===== src/rtl/dma_pkg.sv =====
// Shared types for the Venus DMA: descriptor, error and status records,
// plus the descriptor-sequencer state encoding.
package dma_pkg;

  localparam int DMA_NUM_DESC = 2;

  typedef enum logic [1:0] {
    DMA_ERR_NONE   = 2'd0,
    DMA_AXI_RD_ERR = 2'd1,
    DMA_AXI_WR_ERR = 2'd2,
    DMA_DESC_ERR   = 2'd3
  } dma_err_src_t;

  typedef struct packed {
    logic [31:0] src_addr;
    logic [15:0] num_bytes;
    logic [31:0] dst_addr;
  } s_dma_desc_t;

  typedef struct packed {
    logic         valid;
    logic [31:0]  addr;
    dma_err_src_t src;
  } s_dma_error_t;

  typedef struct packed {
    logic error;
    logic done;
    logic active;
  } s_dma_status_t;

  typedef enum logic [1:0] {
    SCH_IDLE  = 2'd0,
    SCH_ISSUE = 2'd1,
    SCH_WAIT  = 2'd2,
    SCH_DONE  = 2'd3
  } dma_sched_st_t;

endpackage


===== src/rtl/dma_desc_pick.sv =====
// Find-first eligible slot at or above start_i; start_i may equal NUM_DESC,
// which simply yields found_o=0.
module dma_desc_pick
  import dma_pkg::*;
#(
  parameter int NUM_DESC = DMA_NUM_DESC,
  parameter int IDX_W    = $clog2(NUM_DESC > 1 ? NUM_DESC : 2)
) (
  input  logic [NUM_DESC-1:0] elig_i,
  input  logic [IDX_W:0]      start_i,
  output logic                found_o,
  output logic [IDX_W-1:0]    idx_o
);

  always_comb begin
    found_o = 1'b0;
    idx_o   = '0;
    for (int i = NUM_DESC - 1; i >= 0; i--) begin
      if (elig_i[i] && (i >= int'(start_i))) begin
        found_o = 1'b1;
        idx_o   = IDX_W'(i);
      end
    end
  end

endmodule


===== src/rtl/dma_desc_sched.sv =====
// Descriptor sequencer: walks enabled, non-empty slots in index order and
// hands them one at a time to the streamer, aggregating status for CSR.
//   state     | meaning
//   SCH_IDLE  | no run since reset
//   SCH_ISSUE | descriptor offered, waiting for strm_ready_i
//   SCH_WAIT  | descriptor accepted, waiting for done/error
//   SCH_DONE  | run finished, status.done sticky until next go
module dma_desc_sched
  import dma_pkg::*;
#(
  parameter int NUM_DESC = DMA_NUM_DESC,
  parameter int IDX_W    = $clog2(NUM_DESC > 1 ? NUM_DESC : 2)
) (
  input  logic                clk,
  input  logic                rst_n,
  input  logic                cfg_go_i,
  input  logic                cfg_abort_i,
  input  s_dma_desc_t         desc_i [NUM_DESC],
  input  logic [NUM_DESC-1:0] desc_en_i,
  output s_dma_desc_t         strm_desc_o,
  output logic                strm_valid_o,
  input  logic                strm_ready_i,
  input  logic                strm_done_i,
  input  s_dma_error_t        strm_err_i,
  output s_dma_status_t       status_o,
  output s_dma_error_t        error_o,
  output logic [IDX_W-1:0]    cur_idx_o,
  output logic                irq_o
);

  dma_sched_st_t       state_q, state_d;
  logic [NUM_DESC-1:0] en_q, en_d;
  s_dma_desc_t         desc_q, desc_d;
  logic                valid_q, valid_d;
  logic [IDX_W-1:0]    idx_q, idx_d;
  s_dma_status_t       status_q, status_d;
  s_dma_error_t        error_q, error_d;
  logic                irq_q, irq_d;

  logic [NUM_DESC-1:0] nz;
  logic [NUM_DESC-1:0] pick_elig;
  logic [IDX_W:0]      pick_start;
  logic                pick_found;
  logic [IDX_W-1:0]    pick_idx;
  logic                idle;

  always_comb begin
    for (int i = 0; i < NUM_DESC; i++) begin
      nz[i] = (desc_i[i].num_bytes != '0);
    end
  end

  // While idle the pick looks at the live enables (the snapshot is being taken
  // this cycle); mid-run it searches the snapshot above the current slot.
  assign idle       = (state_q == SCH_IDLE) || (state_q == SCH_DONE);
  assign pick_elig  = idle ? (desc_en_i & nz) : (en_q & nz);
  assign pick_start = idle ? '0 : ({1'b0, idx_q} + (IDX_W+1)'(1));

  dma_desc_pick #(
    .NUM_DESC (NUM_DESC),
    .IDX_W    (IDX_W)
  ) u_pick (
    .elig_i  (pick_elig),
    .start_i (pick_start),
    .found_o (pick_found),
    .idx_o   (pick_idx)
  );

  always_comb begin
    state_d  = state_q;
    en_d     = en_q;
    desc_d   = desc_q;
    valid_d  = valid_q;
    idx_d    = idx_q;
    status_d = status_q;
    error_d  = error_q;
    irq_d    = 1'b0;

    case (state_q)
      SCH_IDLE, SCH_DONE: begin
        if (cfg_go_i) begin
          en_d            = desc_en_i;
          status_d.done   = 1'b0;
          status_d.error  = 1'b0;
          error_d         = '0;
          if (pick_found) begin
            state_d = SCH_ISSUE;
            idx_d   = pick_idx;
            desc_d  = desc_i[pick_idx];
            valid_d = 1'b1;
          end else begin
            state_d       = SCH_DONE;
            status_d.done = 1'b1;
            irq_d         = 1'b1;
          end
        end
      end
      SCH_ISSUE: begin
        if (strm_ready_i) begin
          state_d = SCH_WAIT;
          valid_d = 1'b0;
        end else if (cfg_abort_i) begin
          state_d       = SCH_DONE;
          valid_d       = 1'b0;
          status_d.done = 1'b1;
          irq_d         = 1'b1;
        end
      end
      SCH_WAIT: begin
        if (strm_err_i.valid) begin
          if (!error_q.valid) begin
            error_d       = strm_err_i;
            error_d.valid = 1'b1;
          end
          status_d.error = 1'b1;
          status_d.done  = 1'b1;
          state_d        = SCH_DONE;
          irq_d          = 1'b1;
        end else if (strm_done_i) begin
          if (cfg_abort_i || !pick_found) begin
            state_d       = SCH_DONE;
            status_d.done = 1'b1;
            irq_d         = 1'b1;
          end else begin
            state_d = SCH_ISSUE;
            idx_d   = pick_idx;
            desc_d  = desc_i[pick_idx];
            valid_d = 1'b1;
          end
        end
      end
      default: state_d = SCH_IDLE;
    endcase

    status_d.active = (state_d == SCH_ISSUE) || (state_d == SCH_WAIT);
  end

  always_ff @(posedge clk or negedge rst_n) begin
    if (!rst_n) begin
      state_q  <= SCH_IDLE;
      en_q     <= '0;
      desc_q   <= '0;
      valid_q  <= 1'b0;
      idx_q    <= '0;
      status_q <= '0;
      error_q  <= '0;
      irq_q    <= 1'b0;
    end else begin
      state_q  <= state_d;
      en_q     <= en_d;
      desc_q   <= desc_d;
      valid_q  <= valid_d;
      idx_q    <= idx_d;
      status_q <= status_d;
      error_q  <= error_d;
      irq_q    <= irq_d;
    end
  end

  assign strm_desc_o  = desc_q;
  assign strm_valid_o = valid_q;
  assign cur_idx_o    = idx_q;
  assign status_o     = status_q;
  assign error_o      = error_q;
  assign irq_o        = irq_q;

endmodule


===== config.mk =====
export PLATFORM = asap7
export DESIGN_NAME = dma_desc_sched
export DESIGN_NICKNAME = d
export VERILOG_FILES = /design/src/rtl/dma_pkg.sv /design/src/rtl/dma_desc_pick.sv /design/src/rtl/dma_desc_sched.sv
export SDC_FILE = /design/constraint.sdc
export NUM_CORES = 1
export LEC_CHECK = 0
export ABC_AREA = 1
export BUFFER_PORTS_ARGS = -buffer_cell BUFx2_ASAP7_75t_R
export CAP_MARGIN = 20
export CORE_ASPECT_RATIO = 0.8
export CORE_MARGIN = 1.5
export CORE_UTILIZATION = 50
export CORNER = BC
export DETAILED_ROUTE_END_ITERATION = 8
export HOLD_SLACK_MARGIN = 3.0
export PLACE_DENSITY = 0.87
export SETUP_SLACK_MARGIN = 40.0
export SLEW_MARGIN = 10
export SYNTH_ARGS = -nofsm -noshare
export SYNTH_HDL_FRONTEND = slang
export SYNTH_SLANG_ARGS = --single-unit

===== constraint.sdc =====
# times in ps, capacitances in fF
create_clock -name clk -period 345 [get_ports clk]
set_input_delay 69 -clock clk [delete_from_list [all_inputs] [get_ports clk]]
set_output_delay 69 -clock clk [all_outputs]
set_load 2 [all_outputs]

===== asap7_excerpts/config.mk =====
# Excerpt of asap7/config.mk
# The design's config.mk overrides what is set with ?=.
export DONT_USE_CELLS          = *x1p*_ASAP7* *xp*_ASAP7*
export DONT_USE_CELLS          += SDF* ICG*
export PLACE_DENSITY ?= 0.60
export MIN_ROUTING_LAYER       ?= M2
export MIN_CLK_ROUTING_LAYER   ?= M4
export MAX_ROUTING_LAYER       ?= M7

===== asap7_excerpts/tech.lef =====
# Excerpt of asap7/lef/asap7_tech_1x_201209.lef
LAYER M2
  TYPE ROUTING ;
  DIRECTION HORIZONTAL ;
  WIDTH 0.018 ;
  PITCH 0.045 0.036 ;
END M2
LAYER M3
  TYPE ROUTING ;
  DIRECTION VERTICAL ;
  PITCH 0.036 ;
  WIDTH 0.018 ;
END M3
LAYER M4
  TYPE ROUTING ;
  DIRECTION HORIZONTAL ;
  PITCH 0.048 ;
  WIDTH 0.024 ;
END M4
LAYER M5
  TYPE ROUTING ;
  DIRECTION VERTICAL ;
  PITCH 0.048 ;
  WIDTH 0.024 ;
END M5
LAYER M6
  TYPE ROUTING ;
  DIRECTION HORIZONTAL ;
  PITCH 0.064 ;
  WIDTH 0.032 ;
END M6
LAYER M7
  TYPE ROUTING ;
  DIRECTION VERTICAL ;
  PITCH 0.064 ;
  WIDTH 0.032 ;
  TYPE ROUTING ;
  DIRECTION VERTICAL ;
END M7
# Excerpt of asap7/lef/asap7sc7p5t_28_R_1x_220121a.lef
SITE asap7sc7p5t
  CLASS CORE ;
  SIZE 0.054 BY 0.270 ;
END asap7sc7p5t

===== asap7_excerpts/setRC.tcl =====
# Excerpt of asap7/setRC.tcl
# kohm/um and fF/um, for estimates until the routed wires are extracted.
set_layer_rc -layer M2 -resistance 4.62311E-02 -capacitance 1.84542E-01
set_layer_rc -layer M3 -resistance 3.63251E-02 -capacitance 1.53955E-01
set_layer_rc -layer M4 -resistance 2.03083E-02 -capacitance 1.89434E-01
set_layer_rc -layer M5 -resistance 1.93005E-02 -capacitance 1.71593E-01
set_layer_rc -layer M6 -resistance 1.18619E-02 -capacitance 1.76146E-01
set_layer_rc -layer M7 -resistance 1.25311E-02 -capacitance 1.47030E-01
set_wire_rc -signal -resistance 3.23151E-02 -capacitance 1.73323E-01
set_wire_rc -clock -resistance 5.13971E-02 -capacitance 1.44549E-01

===== asap7_excerpts/cells.lib =====
/* Parts of the Liberty data used for synthesis and timing (excerpt, values as in the source). It
   holds, for a selection of cell families, the type with the most instances after synthesis of run
   1. It also covers part of the worst setup path after synthesis of run 1. Delay tables are given
   for some arcs of that path. Units and nominal conditions, the same in each file, are given once.
   Other cells, attributes and tables are omitted. */
/* asap7/lib/NLDM/asap7sc7p5t_INVBUF_RVT_FF_nldm_220122.lib.gz */
library (asap7sc7p5t_INVBUF_RVT_FF_nldm_211120) {
  delay_model : table_lookup;
  capacitive_load_unit (1,ff);
  leakage_power_unit : "1pW";
  time_unit : "1ps";
  voltage_unit : "1V";
  nom_temperature : 0;
  nom_voltage : 0.77;
  operating_conditions (PVT_0P77V_0C) {
    process : 1;
    temperature : 0;
    voltage : 0.77;
  }
  lu_table_template (delay_template_7x7_x1) {
    variable_1 : input_net_transition;
    variable_2 : total_output_net_capacitance;
  }
  cell (BUFx4f_ASAP7_75t_R) {
    area : 0.11664;
    pin (Y) {
      direction : output;
      function : "A";
      timing () {
        related_pin : "A";
        timing_sense : positive_unate;
        timing_type : combinational;
        cell_rise (delay_template_7x7_x1) {
          index_1 ("5, 10, 20, 40, 80, 160, 320");
          index_2 ("2.88, 5.76, 11.52, 23.04, 46.08, 92.16, 184.32");
          values ( \
            "12.3425, 14.6753, 18.7598, 26.5801, 41.9685, 72.6494, 133.942", \
            "13.8758, 16.171, 20.2855, 28.1012, 43.4944, 74.1824, 135.469", \
            "16.5135, 18.815, 22.9114, 30.6994, 46.1162, 76.8044, 138.095", \
            "20.0382, 22.4149, 26.6022, 34.4183, 49.7349, 80.5234, 141.855", \
            "24.6329, 27.1057, 31.3138, 39.1636, 54.6129, 85.3131, 146.661", \
            "30.3348, 32.9988, 37.4095, 45.1597, 60.6023, 91.2461, 152.452", \
            "36.7901, 39.8875, 44.6606, 52.694, 67.7352, 98.6292, 159.502" \
          );
        }
      }
    }
    pin (A) {
      direction : input;
      capacitance : 1.08995;
      rise_capacitance : 1.08995;
      fall_capacitance : 1.08939;
    }
  }
  cell (INVx1_ASAP7_75t_R) {
    area : 0.04374;
    leakage_power () {
      value : 32.6162;
    }
    pin (Y) {
      direction : output;
      function : "!A";
    }
    pin (A) {
      direction : input;
      capacitance : 0.683716;
      rise_capacitance : 0.683678;
      fall_capacitance : 0.683716;
    }
  }
}
/* asap7/lib/NLDM/asap7sc7p5t_SIMPLE_RVT_FF_nldm_211120.lib.gz */
library (asap7sc7p5t_SIMPLE_RVT_FF_nldm_250407) {
  lu_table_template (delay_template_7x7) {
    variable_1 : input_net_transition;
    variable_2 : total_output_net_capacitance;
  }
  cell (NAND2x1_ASAP7_75t_R) {
    area : 0.08748;
    cell_leakage_power : 73.0228;
    leakage_power () {
      value : 73.0228;
    }
    pin (Y) {
      direction : output;
      function : "(!A) + (!B)";
      timing () {
        related_pin : "A";
        timing_sense : negative_unate;
        timing_type : combinational;
        cell_rise (delay_template_7x7) {
          index_1 ("5, 10, 20, 40, 80, 160, 320");
          index_2 ("0.72, 1.44, 2.88, 5.76, 11.52, 23.04, 46.08");
          values ( \
            "7.75494, 9.7572, 13.6493, 21.2951, 36.4812, 66.7706, 127.311", \
            "9.39398, 11.4082, 15.3268, 23.0008, 38.2052, 68.507, 129.047", \
            "12.2943, 14.6909, 18.764, 26.4519, 41.6977, 72.0438, 132.584", \
            "16.4925, 19.5726, 24.8797, 33.49, 48.736, 79.0879, 139.679", \
            "22.6271, 26.6672, 33.6571, 44.9163, 62.784, 93.2773, 153.858", \
            "31.9254, 37.2873, 46.4897, 61.2265, 84.8613, 121.191, 182.38", \
            "47.13, 54.009, 65.6682, 85.2453, 116.418, 164.373, 238.201" \
          );
        }
      }
    }
    pin (A) {
      direction : input;
      capacitance : 1.07898;
      rise_capacitance : 1.07898;
      fall_capacitance : 1.04531;
    }
    pin (B) {
      direction : input;
      capacitance : 1.08055;
      rise_capacitance : 1.07894;
      fall_capacitance : 1.08055;
    }
  }
}
/* asap7/lib/NLDM/asap7sc7p5t_SEQ_RVT_FF_nldm_220123.lib */
library (asap7sc7p5t_SEQ_RVT_FF_nldm_220123) {
  cell (DFFASRHQNx1_ASAP7_75t_R) {
    area : 0.37908;
    leakage_power () {
      value : 190.671;
    }
    pin (QN) {
      direction : output;
      function : "IQN";
    }
    pin (CLK) {
      direction : input;
      capacitance : 0.503152;
      rise_capacitance : 0.503152;
      fall_capacitance : 0.502958;
    }
    pin (D) {
      direction : input;
      capacitance : 0.623429;
      rise_capacitance : 0.623429;
      fall_capacitance : 0.620511;
    }
    pin (RESETN) {
      direction : input;
      capacitance : 0.802909;
      rise_capacitance : 0.802909;
      fall_capacitance : 0.800303;
    }
    pin (SETN) {
      direction : input;
      capacitance : 1.16446;
      rise_capacitance : 1.16211;
      fall_capacitance : 1.16446;
    }
    ff (IQN,IQNN) {
      clear : "!SETN";
      clocked_on : "CLK";
      next_state : "!D";
      preset : "!RESETN";
    }
  }
}

# --- Yosys cells after proc, flatten, opt, wreduce, memory -nomap -nowiden ---
# Cells that the tools add are included.
word_totals:
  wordCells: 112
  output_inout_bits: 121
  reg_bits: 125
  in_bits: 203
classes:
  n_mux: 57
  n_eq_ne: 17
  n_addsub: 1
  n_reduce_logical: 17
  n_bitwise: 3
  order_cmp: 3
op_table:
  columns: ["operator", "count"]
  rows:
  - ["80-bit two-way mux", 8]
  - ["80-bit case mux with 2 select lines", 1]
  - ["35-bit two-way mux", 2]
  - ["35-bit case mux with 2 select lines", 1]
  - ["34-bit two-way mux", 1]
  - ["16-bit nonzero test", 2]
  - ["1-bit two-way mux", 28]
  - ["2-bit two-way mux", 10]
  - ["2-bit inequality test (second input constant)", 9]
  - ["6-bit AND reduction", 2]
  - ["3-bit inequality test (second input constant)", 3]
  - ["1-bit case mux with 3 select lines", 3]
  - ["2-bit == test (second input constant)", 3]
  - ["2-bit case mux with 3 select lines", 1]
  - ["5-bit AND reduction", 1]
  - ["2-bit AND", 2]
  - ["2-bit by 1-bit == test with 1-bit output (second input constant)", 2]
  - ["1-bit by 2-bit greater-or-equal comparator with 1-bit output (first input constant)", 2]
  - ["1-bit case mux with 2 select lines", 2]
  - ["4-bit AND reduction", 1]
  - ["1-bit logical OR", 3]
  - ["3-bit AND reduction", 1]
  - ["1-bit by 1-bit adder with 2-bit output (second input constant)", 1]
  - ["2-bit greater-or-equal comparator (second input constant)", 1]
  - ["other kinds (7)", 8]

# --- Logic depth before layout (Yosys ltp) ---
# Gate-level depths: netlist of run 1.
depth:
  depth_word: 15
  ltp_mapped: 13
  ltp_nobuf: 11

# --- Hierarchy ---
# Synthesis of run 1 repeated with hierarchy kept, for this count alone.
unflattened:
  cells_unflattened: 908
  area_unflattened_um2: 120.198
by_module_without_submodules:
  columns: ["module", "n_inst", "cells_each", "seq_area_each_um2", "area_each_um2"]
  rows:
  - ["dma_desc_sched", 1, 902, 47.006, 119.585]
  - ["dma_desc_pick", 1, 6, 0.000, 0.612]

# --- Worst setup path after synthesis of run 1 ---
# No wires, ideal clock.
synth_timing:
  kind: "flip-flop to flip-flop"
  start: "register state_q[1]"
  end: "register desc_q, in the netlist strm_desc_o[0]"
  synth_period_minus_slack_ps: 255.4
  t_arrival_ps: 240.5
  required_time_ps: 330.0
  path_buffers: 2
  setup_slack_ps: 89.6
  stages_incl_launch_ff: 13
  setup_time_ps: 15.0
  cell_sequence: "DFFASRHQNx1 > XOR2x2 > NAND2x1 > NAND2x1 > NAND2x1 > NAND2x1 > OAI21x1 > NOR2x1 > BUFx3 > NAND2x2 > BUFx4f > NAND2x1 > NAND2x1"
synth_via:
  elab_chain_len: 15
  elab_cells_between_ends: 33
  cone_classes: "order compare (2); eq/ne (7); mux (14); bitwise (1); reduce/logical (9)"
synth_rtl:
  columns: ["element", "line", "text"]
  rows:
  - ["from (decl)", "dma_desc_sched.sv:31", "dma_sched_st_t state_q, state_d;"]
  - ["from (signal assigned)", "dma_desc_sched.sv:149", "state_q <= state_d;"]
  - ["2-bit == test / 2-bit zero test (equally long branches)", "dma_desc_sched.sv:55, dma_desc_sched.sv:79", null]
  - ["1-bit logical OR", "dma_desc_sched.sv:55", "assign idle = (state_q == SCH_IDLE) || (state_q == SCH_DONE);"]
  - ["2-bit two-way mux", "dma_desc_sched.sv:57", "assign pick_start = idle ? '0 : ({1'b0, idx_q} + (IDX_W+1)'(1));"]
  - ["1-bit by 2-bit greater-or-equal comparator with 1-bit output", "dma_desc_pick.sv:19", "if (elig_i[i] && (i >= int'(start_i))) begin"]
  - ["1-bit logical AND", "dma_desc_pick.sv:19", null]
  - ["1-bit two-way mux (2 in series)", "dma_desc_pick.sv:19", null]
  - ["1-bit NOT with 2-bit output (not written as such)", "dma_desc_sched.sv:89, dma_desc_sched.sv:127", null]
  - ["80-bit two-way mux (not written as such) (3 in series)", "dma_desc_sched.sv:89, dma_desc_sched.sv:127", null]
  - ["80-bit two-way mux", "dma_desc_sched.sv:120", "if (cfg_abort_i || !pick_found) begin"]
  - ["80-bit two-way mux", "dma_desc_sched.sv:119", "end else if (strm_done_i) begin"]
  - ["80-bit two-way mux", "dma_desc_sched.sv:110", "if (strm_err_i.valid) begin"]
  - ["80-bit case mux with 2 select lines", "dma_desc_sched.sv:79", "case (state_q)"]
  - ["to (signal assigned)", "dma_desc_sched.sv:151", "desc_q <= desc_d;"]
  - ["to (decl)", "dma_desc_sched.sv:33", "s_dma_desc_t desc_q, desc_d;"]
# Parallel ways exist; a longest one is shown, timed or not. The select of a mux whose other input is x is not followed.
# A chain may end at the register's enable or synchronous reset.

# --- Final worst setup path of run 1 ---
layout_timing:
  start: "register state_q[0]"
  end: "register valid_q, in the netlist strm_valid_o"
layout_via:
  elab_chain_len: 11
  elab_cells_between_ends: 24
  cone_classes: "order compare (2); eq/ne (9); mux (5); reduce/logical (8)"
layout_rtl:
  columns: ["element", "line", "text"]
  rows:
  - ["2-bit == test / 2-bit zero test (equally long branches)", "dma_desc_sched.sv:55, dma_desc_sched.sv:79", null]
  - ["1-bit logical OR", "dma_desc_sched.sv:55", null]
  - ["2-bit two-way mux", "dma_desc_sched.sv:57", null]
  - ["1-bit by 2-bit greater-or-equal comparator with 1-bit output", "dma_desc_pick.sv:19", null]
  - ["1-bit logical AND", "dma_desc_pick.sv:19", null]
  - ["1-bit two-way mux (2 in series)", "dma_desc_pick.sv:19", null]
  - ["1-bit zero test", "dma_desc_sched.sv:120", null]
  - ["1-bit logical OR", "dma_desc_sched.sv:120", null]
  - ["2-bit inequality test (no source line)", null, null]
  - ["6-bit AND reduction (no source line)", null, null]
  - ["to (signal assigned)", "dma_desc_sched.sv:152", "valid_q <= valid_d;"]
  - ["to (decl)", "dma_desc_sched.sv:34", "logic valid_q, valid_d;"]
# Parallel ways exist; a longest one is shown, timed or not.

# --- The excerpt's cells in the synthesized netlist of run 1 ---
synth_cells_by_type:
  columns: ["lib_cell", "count", "area_um2"]
  rows:
  - ["NAND2x1", 258, 22.570]
  - ["INVx1", 215, 9.404]
  - ["DFFASRHQNx1", 123, 46.627]
  - ["BUFx4f", 8, 0.933]
  - ["other types (15)", 341, 38.083]
  - ["total", 945, 117.617]

# --- Worst setup path after synthesis of run 1, arc by arc ---
# No wires, ideal clock.
synth_launch:
  kind: "flip-flop to flip-flop"
  launch_clock_arrival_ps: 0.0
synth_path_arcs:
  columns: ["lib_cell", "arc", "edges", "in_slew_ps", "fanout", "load_cap_fF", "arc_delay_ps", "out_arrival_ps"]
  rows:
  - ["DFFASRHQNx1", "CLK -> QN", "rise -> fall", 0.0, 5, 3.93, 48.7, 48.7]
  - ["XOR2x2", "A -> Y", "fall -> fall", 31.8, 5, 5.14, 32.6, 81.4]
  - ["NAND2x1", "B -> Y", "fall -> rise", 17.9, 1, 1.08, 10.9, 92.3]
  - ["NAND2x1", "B -> Y", "rise -> fall", 13.0, 2, 2.33, 10.6, 102.9]
  - ["NAND2x1", "A -> Y", "fall -> rise", 14.6, 2, 2.17, 14.9, 117.8]
  - ["NAND2x1", "B -> Y", "rise -> fall", 19.3, 2, 2.18, 11.8, 129.6]
  - ["OAI21x1", "A2 -> Y", "fall -> rise", 15.5, 2, 2.21, 13.9, 143.5]
  - ["NOR2x1", "B -> Y", "rise -> fall", 20.6, 1, 0.69, 8.8, 152.3]
  - ["BUFx3", "A -> Y", "fall -> fall", 13.3, 10, 8.12, 21.1, 173.4]
  - ["NAND2x2", "B -> Y", "fall -> rise", 16.6, 10, 10.88, 23.2, 196.6]
  - ["BUFx4f", "A -> Y", "rise -> rise", 38.8, 10, 10.79, 25.9, 222.4]
  - ["NAND2x1", "B -> Y", "rise -> fall", 19.9, 1, 1.05, 8.6, 231.1]
  - ["NAND2x1", "A -> Y", "fall -> rise", 11.0, 1, 0.62, 9.4, 240.5]
synth_capture:
  t_arrival_ps: 240.5
  required_time_ps: 330.0
  setup_slack_ps: 89.6

==> results.tsv, run 1 <==
stage	metric	value	unit
status	status	completed	
global_routing	GR M3 Demand/Resource	18.8	%
die	die width	20.1	um
place	Placer Congestion	0.577	
clock_network	clock tree buffer depth	2	
sta	RSZ-0062 raised after global routing	yes	
critical_path	CP Capture Type	flip-flop	
power_and_ir_drop	Leak Pwr	80.0	nW
clock_network	Hold-fix buffers, CTS	0	
logic_synthesis	top cell type's share of synthesized area	39.6	%
sta	Final Hold Vio Count	0	
cells_and_area	commonest non-fill, non-tap cell in the layout	BUFx2	
sta	Final Cycle Share	90.5	%
place	Port Buffer Count	323	
detailed_routing	DRT Pass-1 Iters	4	
detailed_routing	Final ANT Viol Nets	0	
run	max cap viols	0	
sta	minimum clock period	312	ps
global_routing	busiest grt layer	M2	
place	Cells after DPL	1456	
logic_synthesis	Synth cell types	19	
die	FP Rows	50	
global_routing	M4 Usage GRT	4.96	%
clock_network	CTS root buf	BUFx4	
sta	actual slew at the worst max-slew pin	144	ps
sta	fmax	3.20	GHz
logic_synthesis	synthesized flop and latch total	123	
cells_and_area	Post-layout nets	1596	
detailed_routing	via count	9428	
cells_and_area	layout cell share with drive strength beyond 1	29.2	%
sta	hold_ws	24.1	ps
logic_synthesis	Yosys top cell by area	DFFASRHQNx1	
critical_path	Crit Path Class	reg2reg	
detailed_routing	post-route DRC violation count	0	
worst_hold_path	worst hold path class	in2reg	
cells_and_area	area grow syn2layout	32.6	%
die	core area	231	um^2
detailed_routing	WL/cell	1.94	um
clock_network	H-Tree Depth	4	
global_routing	GR Util M2	22.7	%
cells_and_area	filler instances	1212	
clock_network	CTS tree	built	
die	# IOs	324	
logic_synthesis	sequential-to-total area share from yosys stat	39.6	%
sta	Slew HR	55.1	%
logic_synthesis	Warnings, synthesis	1	
critical_path	Worst Path Arrival	359	ps
critical_path	CP startpoint kind	flip-flop	
detailed_routing	M2 WL	1020	um
clock_network	Clock Latency Late Sink	61	ps
place	pre-CTS WS	51.0	ps
critical_path	CP required	392	ps
global_routing	largest net degree at the start of global routing	83	
logic_synthesis	ys async rst share	100	%
logic_synthesis	Mapped Area	118	um^2
sta	Worst Skew	3.28	ps
sta	post-route setup TNS	0	ps
global_routing	number of global-route vias before repair	8711	
detailed_routing	DRT iter0 DRCs	238	
sta	Slew Viols, Final	0	
die	Initial Utilization	50.9	%
logic_synthesis	Syn Inst Count	945	
logic_synthesis	Area contributors post-synth	DFFASRHQNx1 40%, NAND2x1 19%, NAND3x1 11%	
global_routing	first-pass GRT wire length	4480	um
logic_synthesis	Main synth FF type	DFFASRHQNx1	
detailed_routing	final wirelength	2930	um
clock_network	clock sinks	123	
die	die area	337	um^2
power_and_ir_drop	PwrDens	31700	nW/um^2
cells_and_area	# diodes	0	
detailed_routing	M3 WL	1290	um
clock_network	clock buffer count from CTS	17	
detailed_routing	routed vias/inst	6.26	
global_routing	GR Overflow Total	0	
logic_synthesis	Syn Area/Cell	0.124	um^2
die	die height	16.7	um
detailed_routing	M4 wire length	406	um
sta	setup ws final	32.8	ps
cells_and_area	most frequent cells in the layout	322 x BUFx2, 259 x NAND2x1, 215 x INVx1, 123 x DFFASRHQNx1, 123 x TIEHIx1	
clock_network	CTS clk-pin slew, worst paths	11	ps
critical_path	Crit Path Max Fanout	41	
power_and_ir_drop	IR drop worst, VDD	12.7	mV
place	DP HPWL	2280	um
global_routing	GR Util All Layers	10.3	%
sta	final setup vio count	0	
cells_and_area	final cell count without fillers	1506	
[final timing paths]
kind | start | to | slack, ps | depth (start not counted)
worst max-delay path | state_q[0] | strm_valid_o | 33 | 12
worst min-delay path | desc_en_i[1] | en_q[1] | 24 | 2
worst max register to register | state_q[0] | strm_valid_o | 33 | 12
worst min register to register | status_o[1] | status_o[1] | 40 | 1
max in group asynchronous | rst_n | strm_desc_o[6] | 221 | 2
min in group asynchronous | rst_n | error_o[33] | 25 | 1
[Yosys cell counts (2+ instances only)]
cell         number
NAND3x1          82
AOI21x1           4
AND2x2            6
NOR2x1           27
BUFx3             2
AND3x1           39
AO21x1           42
XOR2x2            2
DFFASRHQNx1     123
NAND2x1         258
BUFx4f            8
OA21x2            2
BUFx2            46
NOR3x1            2
INVx1           215
OAI21x1          84
[cell type report]
type	count	area (um^2)	area share [%]
Clock buffer	20	3.89	2.50
Clock inverter	12	1.27	0.814
Inverter	215	9.40	6.03
Multi-Input combinational cell	551	57.8	37.0
Sequential cell	123	46.6	29.9
Tap cell	100	2.92	1.87
Tie cell	123	5.38	3.45
Timing Repair Buffer	362	28.7	18.4
[worst max-delay path: stages (launching register included)]
cell	delay [ps]
DFFASRHQNx1	58
XOR2x2	33
NAND2x1	10
NAND2x1	14
NAND2x1	15
BUFx3	16
AOI21x1	9
INVx1	15
AOI21x1	18
BUFx3	21
BUFx16f	20
AO21x1	29
NAND2x1	8
[logic make-up after synthesis]
family / after synthesis / synth area share (%)
XOR/XNOR: 2 / 0.273
flip-flops: 123 / 39.6
buffers and inverters: 271 / 11.8
AND/OR/NAND/NOR: 415 / 36.1
AO/OA/AOI/OAI: 133 / 12.1
other: 1 / 0.0372
[metal layers]
| layer | up-vias | part of all wire [%] |
|---|---|---|
| M2 | 4935 | 35 |
| M4 | 224 | 14 |
| M7 | - | 0 |
| M6 | 0 | 0 |
| M3 | 668 | 44 |
| M1 | 3601 | - |
| M5 | 0 | 7.1 |
[power by group]
part	total, W	switching (W)	internal, W	leakage (nW)
logic	0.00336	0.00212	0.00124	61.9
registers	0.000998	0.0000858	0.000912	13.7
clock network	0.000582	0.000249	0.000333	4.46
[state kept, by name (all words and copies together) (netlist names)]
| signal | count |
|---|---|
| cur_idx_o | 1 |
| irq_o | 1 |
| strm_desc_o | 80 |
| strm_valid_o | 1 |
| error_o | 34 |
| state_q | 2 |
| status_o | 3 |
| en_q | 1 |
[per-stage QoR]
stage	total power (W)	util (%)	cell area [um^2]
floorplan	0.00359	-	123
global placement	0.00416	64.2	148
detailed placement	0.00419	64.2	148
CTS	0.00478	66.4	153
global route	0.00513	67.5	156
finish	0.00494	67.5	156
[repair_timing]
action,4_1_cts,5_1_grt
endpoints found under the setup margin,0,63
gates resized for setup,0,3
setup buffers,0,15
Power figures use the tool's default switching activity.
==> run 2: changes to the inputs <==
GPL_TIMING_DRIVEN = 0   (was default)
==> run 2 against run 1 <==
  * Total power down 2.6%
  * Final cell count increased by 1.2%
  * Sequential power shrank 0.5%
  * Worst hold slack got worse by 11 ps
==> results.tsv, run 2 (synthesized netlist as in run 1, its figures left out) <==
stage	metric	value	unit	change
status	status	completed		
global_routing	GR Overflow Total	0		unchanged
sta	Final Hold Vio Count	0		unchanged
sta	fmax	3.47	GHz	+8.2%
clock_network	H-Tree Depth	4		unchanged
critical_path	Crit Path Max Fanout	10		-76%
detailed_routing	final wirelength	3050	um	+4.0%
clock_network	Clock Latency Late Sink	61	ps	about the same
sta	RSZ-0062 raised after global routing	no		
clock_network	clock buffer count from CTS	17		unchanged
critical_path	Crit Path Class	reg2reg		
sta	hold_ws	12.7	ps	-11.4 ps
cells_and_area	Post-layout nets	1614		+1.1%
cells_and_area	final cell count without fillers	1524		+1.2%
worst_hold_path	worst hold path class	in2async		
cells_and_area	Final Util	67.1	%	-0.37 points
detailed_routing	post-route DRC violation count	0		unchanged
sta	Slew HR	69.0	%	+14 points
clock_network	Setup Fix Bufs, Post-CTS	0		unchanged
power_and_ir_drop	PwrDens	31100	nW/um^2	-2.1%
die	Initial Utilization	50.9	%	unchanged
cells_and_area	# diodes	0		unchanged
die	die height	16.7	um	unchanged
place	Cells after DPL	1492		+2.5%
clock_network	CTS-repair resized insts	0		unchanged
cells_and_area	layout cell share with drive strength beyond 1	29.8	%	+0.61 points
power_and_ir_drop	Leak Pwr	78.3	nW	-2.1%
detailed_routing	Final ANT Viol Nets	0		unchanged
detailed_routing	routed vias/inst	6.14		-1.9%
die	core area	231	um^2	unchanged
cells_and_area	commonest non-fill, non-tap cell in the layout	BUFx2		
sta	Final Cycle Share	83.6	%	-6.9 points
global_routing	number of global-route vias before repair	9094		+4.4%
cells_and_area	filler instances	1213		+0.083%
cells_and_area	area grow syn2layout	31.8	%	
critical_path	CP Capture Type	flip-flop		
sta	final setup vio count	0		unchanged
clock_network	CTS tree	built		
sta	actual slew at the worst max-slew pin	99.3	ps	-44.4 ps
global_routing	GR Util All Layers	10.9	%	+0.58 points
clock_network	clock tree buffer depth	2		unchanged
run	max cap viols	0		unchanged
sta	post-route setup TNS	0	ps	unchanged
place	Placer Congestion	0.590		+2.2%
critical_path	CP startpoint kind	flip-flop		
global_routing	largest net degree at the start of global routing	52		-37%
cells_and_area	max reg flops	80		unchanged
critical_path	CP required	390	ps	-2 ps
detailed_routing	DRT iter0 DRCs	163		-32%
detailed_routing	DRT Pass-1 Iters	4		unchanged
sta	minimum clock period	288	ps	-23.7 ps
detailed_routing	via count	9355		-0.77%
global_routing	first-pass GRT wire length	4710	um	+5.1%
die	# IOs	324		unchanged
detailed_routing	WL/cell	2.00	um	+2.8%
cells_and_area	Multi-input gate area	57.1	um^2	-1.2%
die	FP Rows	50		unchanged
die	die area	337	um^2	unchanged
clock_network	CTS root buf	BUFx4		
place	Port Buffer Count	323		unchanged
cells_and_area	most frequent cells in the layout	368 x BUFx2, 258 x NAND2x1, 215 x INVx1, 123 x DFFASRHQNx1, 123 x TIEHIx1		
critical_path	Worst Path Arrival	334	ps	-26 ps
die	die width	20.1	um	unchanged
clock_network	clock sinks	123		unchanged
cells_and_area	Reg area	46.6	um^2	unchanged
power_and_ir_drop	IR drop worst, VDD	9.11	mV	-28%
sta	Slew Viols, Final	0		unchanged
clock_network	CTS clk-pin slew, worst paths	12	ps	about the same
sta	Worst Skew	3.75	ps	+0.470 ps
clock_network	Hold-fix buffers, CTS	0		unchanged
place	DP HPWL	2470	um	+8.4%
[run 2: cell types whose count changed in the layout (fill, tap and decap cells not counted), sizes merged]
cell and change:
CKINVDC -1, INV +1, NAND2 -1, BUF +19
[run 2: layer usage]
layer / global-route usage [%] / routed length [um] / vias up
M6: 0 / 0 / 0
M4: 5.00 / 411 / 212
M2: 23.7 / 1060 / 4828
M7: 0 / 0 / -
M1: - / - / 3640
M3: 20.4 / 1360 / 675
M5: 4.53 / 209 / 0
[run 2: critical path: stages (launching register included)]
cell and delay [ps]:
DFFASRHQNx1 54, XOR2x2 35, NAND2x1 12, NAND2x1 11, NAND2x1 15, NAND2x1 12
OAI21x1 15, NOR2x1 9, BUFx3 24, NAND2x2 29, BUFx4f 28, NAND2x1 11
NAND2x1 11
[run 2: per-stage QoR]
| step | setup WS (ps) | instance area, um^2 | total power [W] |
|---|---|---|---|
| 2_1_floorplan | 89.6 | 123 | 0.00359 |
| 3_5_place_dp | 45.6 | 150 | 0.00424 |
| 4_1_cts | 58.3 | 155 | 0.00484 |
| 3_3_place_gp | 47.0 | 149 | 0.00420 |
| 6_report | 56.5 | 155 | 0.00482 |
| 5_1_grt | 45.0 | 155 | 0.00500 |
[run 2: area by class of cell]
| class | instances | area share, % |
|---|---|---|
| Tie cell | 123 | 3.47 |
| Tap cell | 100 | 1.88 |
| Clock buffer | 20 | 2.55 |
| Sequential cell | 123 | 30.1 |
| Buffer | 56 | 2.88 |
| Multi-Input combinational cell | 550 | 36.8 |
| Clock inverter | 12 | 0.668 |
| Inverter | 215 | 6.06 |
| Timing Repair Buffer | 325 | 15.6 |
[run 2: worst paths after layout]
path                               from         endpoint  slack (ps)  cells after the start
max                          state_q[1]  strm_desc_o[45]          57                     12
min                               rst_n      error_o[14]          13                      1
max reg2reg                  state_q[1]  strm_desc_o[45]          57                     12
min reg2reg                 status_o[1]      status_o[1]          40                      1
max in group asynchronous         rst_n  strm_desc_o[50]         247                      2
min in group clk           desc_en_i[1]          en_q[1]          23                      2
[run 2: where the power goes]
part | internal, W | switching, W | leakage, nW | total [W]
clock | 0.000339 | 0.000248 | 4.51 | 0.000587
combinational | 0.00112 | 0.00212 | 60.2 | 0.00324
sequential | 0.000912 | 0.0000810 | 13.7 | 0.000993
total | 0.00237 | 0.00245 | 78.3 | 0.00482
==> run 3: changes to the inputs <==
CORE_UTILIZATION = 47   (was 50)
PLACE_DENSITY = 0.86   (was 0.87)
clock period = 240 ps   (was 345 ps; I/O delays follow)
==> run 3 against run 2 <==
  * The run now ends with negative setup slack unresolved
  * Sequential share of layout area down 2.3 points
  * First-iteration DRC count up 18%
  * Global-route usage up 0.51 points
  * Routed wire length up 11%
  * Utilization up 2.0 points
  * Die area up 5.3%
  * Clock skew up 0.23 ps
  * Sequential cell count unchanged
  * Critical path type unchanged
  * Maximum frequency up 9.0%
==> results.tsv, run 3 (synthesized netlist as in run 1, its figures left out) <==
stage	metric	value	unit	change
detailed_routing	final wirelength	3380	um	+11%
die	FP Rows	51		+2.0%
sta	Worst Skew	3.98	ps	+0.235 ps
sta	actual slew at the worst max-slew pin	151	ps	+51.9 ps
cells_and_area	commonest non-fill, non-tap cell in the layout	BUFx2		
detailed_routing	post-route DRC violation count	0		unchanged
cells_and_area	layout cell share with drive strength beyond 1	35.7	%	+6.0 points
clock_network	CTS clk-pin slew, worst paths	13	ps	about the same
critical_path	CP required	285	ps	-105 ps
global_routing	GR Overflow Total	0		unchanged
place	Placer Congestion	0.588		-0.32%
detailed_routing	DRT Pass-1 Iters	4		unchanged
detailed_routing	Final ANT Viol Nets	0		unchanged
critical_path	CP Capture Type	flip-flop		
die	die area	355	um^2	+5.3%
detailed_routing	via count	9915		+6.0%
clock_network	clock tree buffer depth	2		unchanged
sta	hold_ws	3.08	ps	-9.58 ps
die	Initial Utilization	48.4	%	-2.5 points
clock_network	Clock Latency Late Sink	62	ps	about the same
sta	Final Cycle Share	110	%	+27 points
cells_and_area	Post-layout nets	1662		+3.0%
cells_and_area	final cell count without fillers	1574		+3.3%
cells_and_area	most frequent cells in the layout	342 x BUFx2, 214 x NAND2x1, 210 x INVx1, 123 x DFFASRHQNx1, 123 x TIEHIx1		
sta	final setup vio count	82		+82
place	pre-CTS WS	-39.6	ps	-85.2 ps
sta	fmax	3.78	GHz	+9.0%
run	max cap viols	0		unchanged
critical_path	Crit Path Max Fanout	7		-3
sta	Slew Viols, Final	0		unchanged
place	Cells after DPL	1494		+0.13%
detailed_routing	routed vias/inst	6.30		+2.6%
cells_and_area	max reg flops	80		unchanged
detailed_routing	DRT iter0 DRCs	193		+18%
cells_and_area	Multi-input gate area	60.1	um^2	+5.3%
global_routing	first-pass GRT wire length	5150	um	+9.4%
cells_and_area	filler instances	1227		+1.2%
detailed_routing	WL/cell	2.14	um	+7.3%
cells_and_area	# diodes	0		unchanged
global_routing	number of global-route vias before repair	9584		+5.4%
clock_network	CTS root buf	BUFx4		
status	failing checks	negative setup slack		
critical_path	Worst Path Arrival	310	ps	-24 ps
place	DP HPWL	2520	um	+2.1%
sta	post-route setup TNS	-1826	ps	-1826 ps
die	die width	20.7	um	+2.7%
clock_network	H-Tree Depth	4		unchanged
critical_path	CP startpoint kind	flip-flop		
sta	RSZ-0062 raised after global routing	yes		
global_routing	GR Util All Layers	11.4	%	+0.51 points
clock_network	clock buffer count from CTS	17		unchanged
die	die height	17.1	um	+2.6%
sta	setup ws final	-24.6	ps	-81.1 ps
cells_and_area	Reg area	46.6	um^2	unchanged
sta	Slew HR	52.8	%	-16 points
sta	minimum clock period	265	ps	-23.9 ps
global_routing	largest net degree at the start of global routing	51		-1.9%
status	status	finished with violations		
cells_and_area	area grow syn2layout	42.9	%	
worst_hold_path	worst hold path class	in2async		
die	# IOs	324		unchanged
sta	Final Hold Vio Count	0		unchanged
place	Port Buffer Count	323		unchanged
clock_network	CTS tree	built		
clock_network	clock sinks	123		unchanged
die	core area	243	um^2	+5.2%
critical_path	Crit Path Class	reg2reg		
[run 3: area by class of cell]
class | count | share of cell area [%]
Clock inverter | 12 | 0.763
Tap cell | 102 | 1.77
Tie cell | 123 | 3.20
Clock buffer | 20 | 2.26
Timing Repair Buffer | 372 | 18.0
Buffer | 56 | 4.75
Multi-Input combinational cell | 550 | 35.7
Inverter | 215 | 5.70
Timing Repair inverter | 1 | 0.0520
Sequential cell | 123 | 27.7
[run 3: layer usage]
layer | vias to the layer above | wire (um) | GRT usage [%]
M1 | 3734 | - | -
M2 | 5177 | 1120 | 24.2
M3 | 771 | 1560 | 21.7
M4 | 231 | 466 | 5.35
M5 | 2 | 237 | 4.95
M6 | 0 | 0 | 0
M7 | - | 0 | 0
[run 3: through the flow]
step,area [um^2],utilization (%)
floorplan,124,-
global placement,150,61.7
detailed placement,151,62.0
CTS,166,68.2
global route,168,69.1
finish,168,69.1
[run 3: worst max-delay path, cell delays in order, from the launching register on]
cell and delay, ps:
DFFASRHQNx1 53, XOR2x2 28, NAND2x1 11, NAND2x1 10, NAND2x1 13, NAND2x1 11, OAI21x1 15, NOR2x1 14
BUFx6f 18, NAND2x2 14, BUFx6f 22, BUFx12f 17, NAND2x1 7, NAND2x1 9
[run 3: repair_timing]
action,CTS,global route
hold endpoints to repair,5,0
pin swaps,63,28
setup buffers,27,4
hold buffers,2,0
endpoints found under the setup margin,117,121
gates cloned,15,0
gates resized for setup,128,34
[run 3: worst paths after layout]
kind / from / endpoint / slack [ps] / depth (start not counted)
setup reg to reg: state_q[1] / strm_desc_o[8] / -25 / 13
hold reg to reg: status_o[1] / status_o[1] / 40 / 1
min in group clk: strm_err_i[5] / error_o[5] / 6 / 3
hold / removal: rst_n / strm_desc_o[15] / 3 / 2
max in group asynchronous: rst_n / strm_desc_o[42] / 128 / 4
setup / recovery: state_q[1] / strm_desc_o[8] / -25 / 13
Power of run 3 is left out: the tool's default activity adds up to more than one toggle a clock period on the data nets, which glitch-free logic cannot reach.
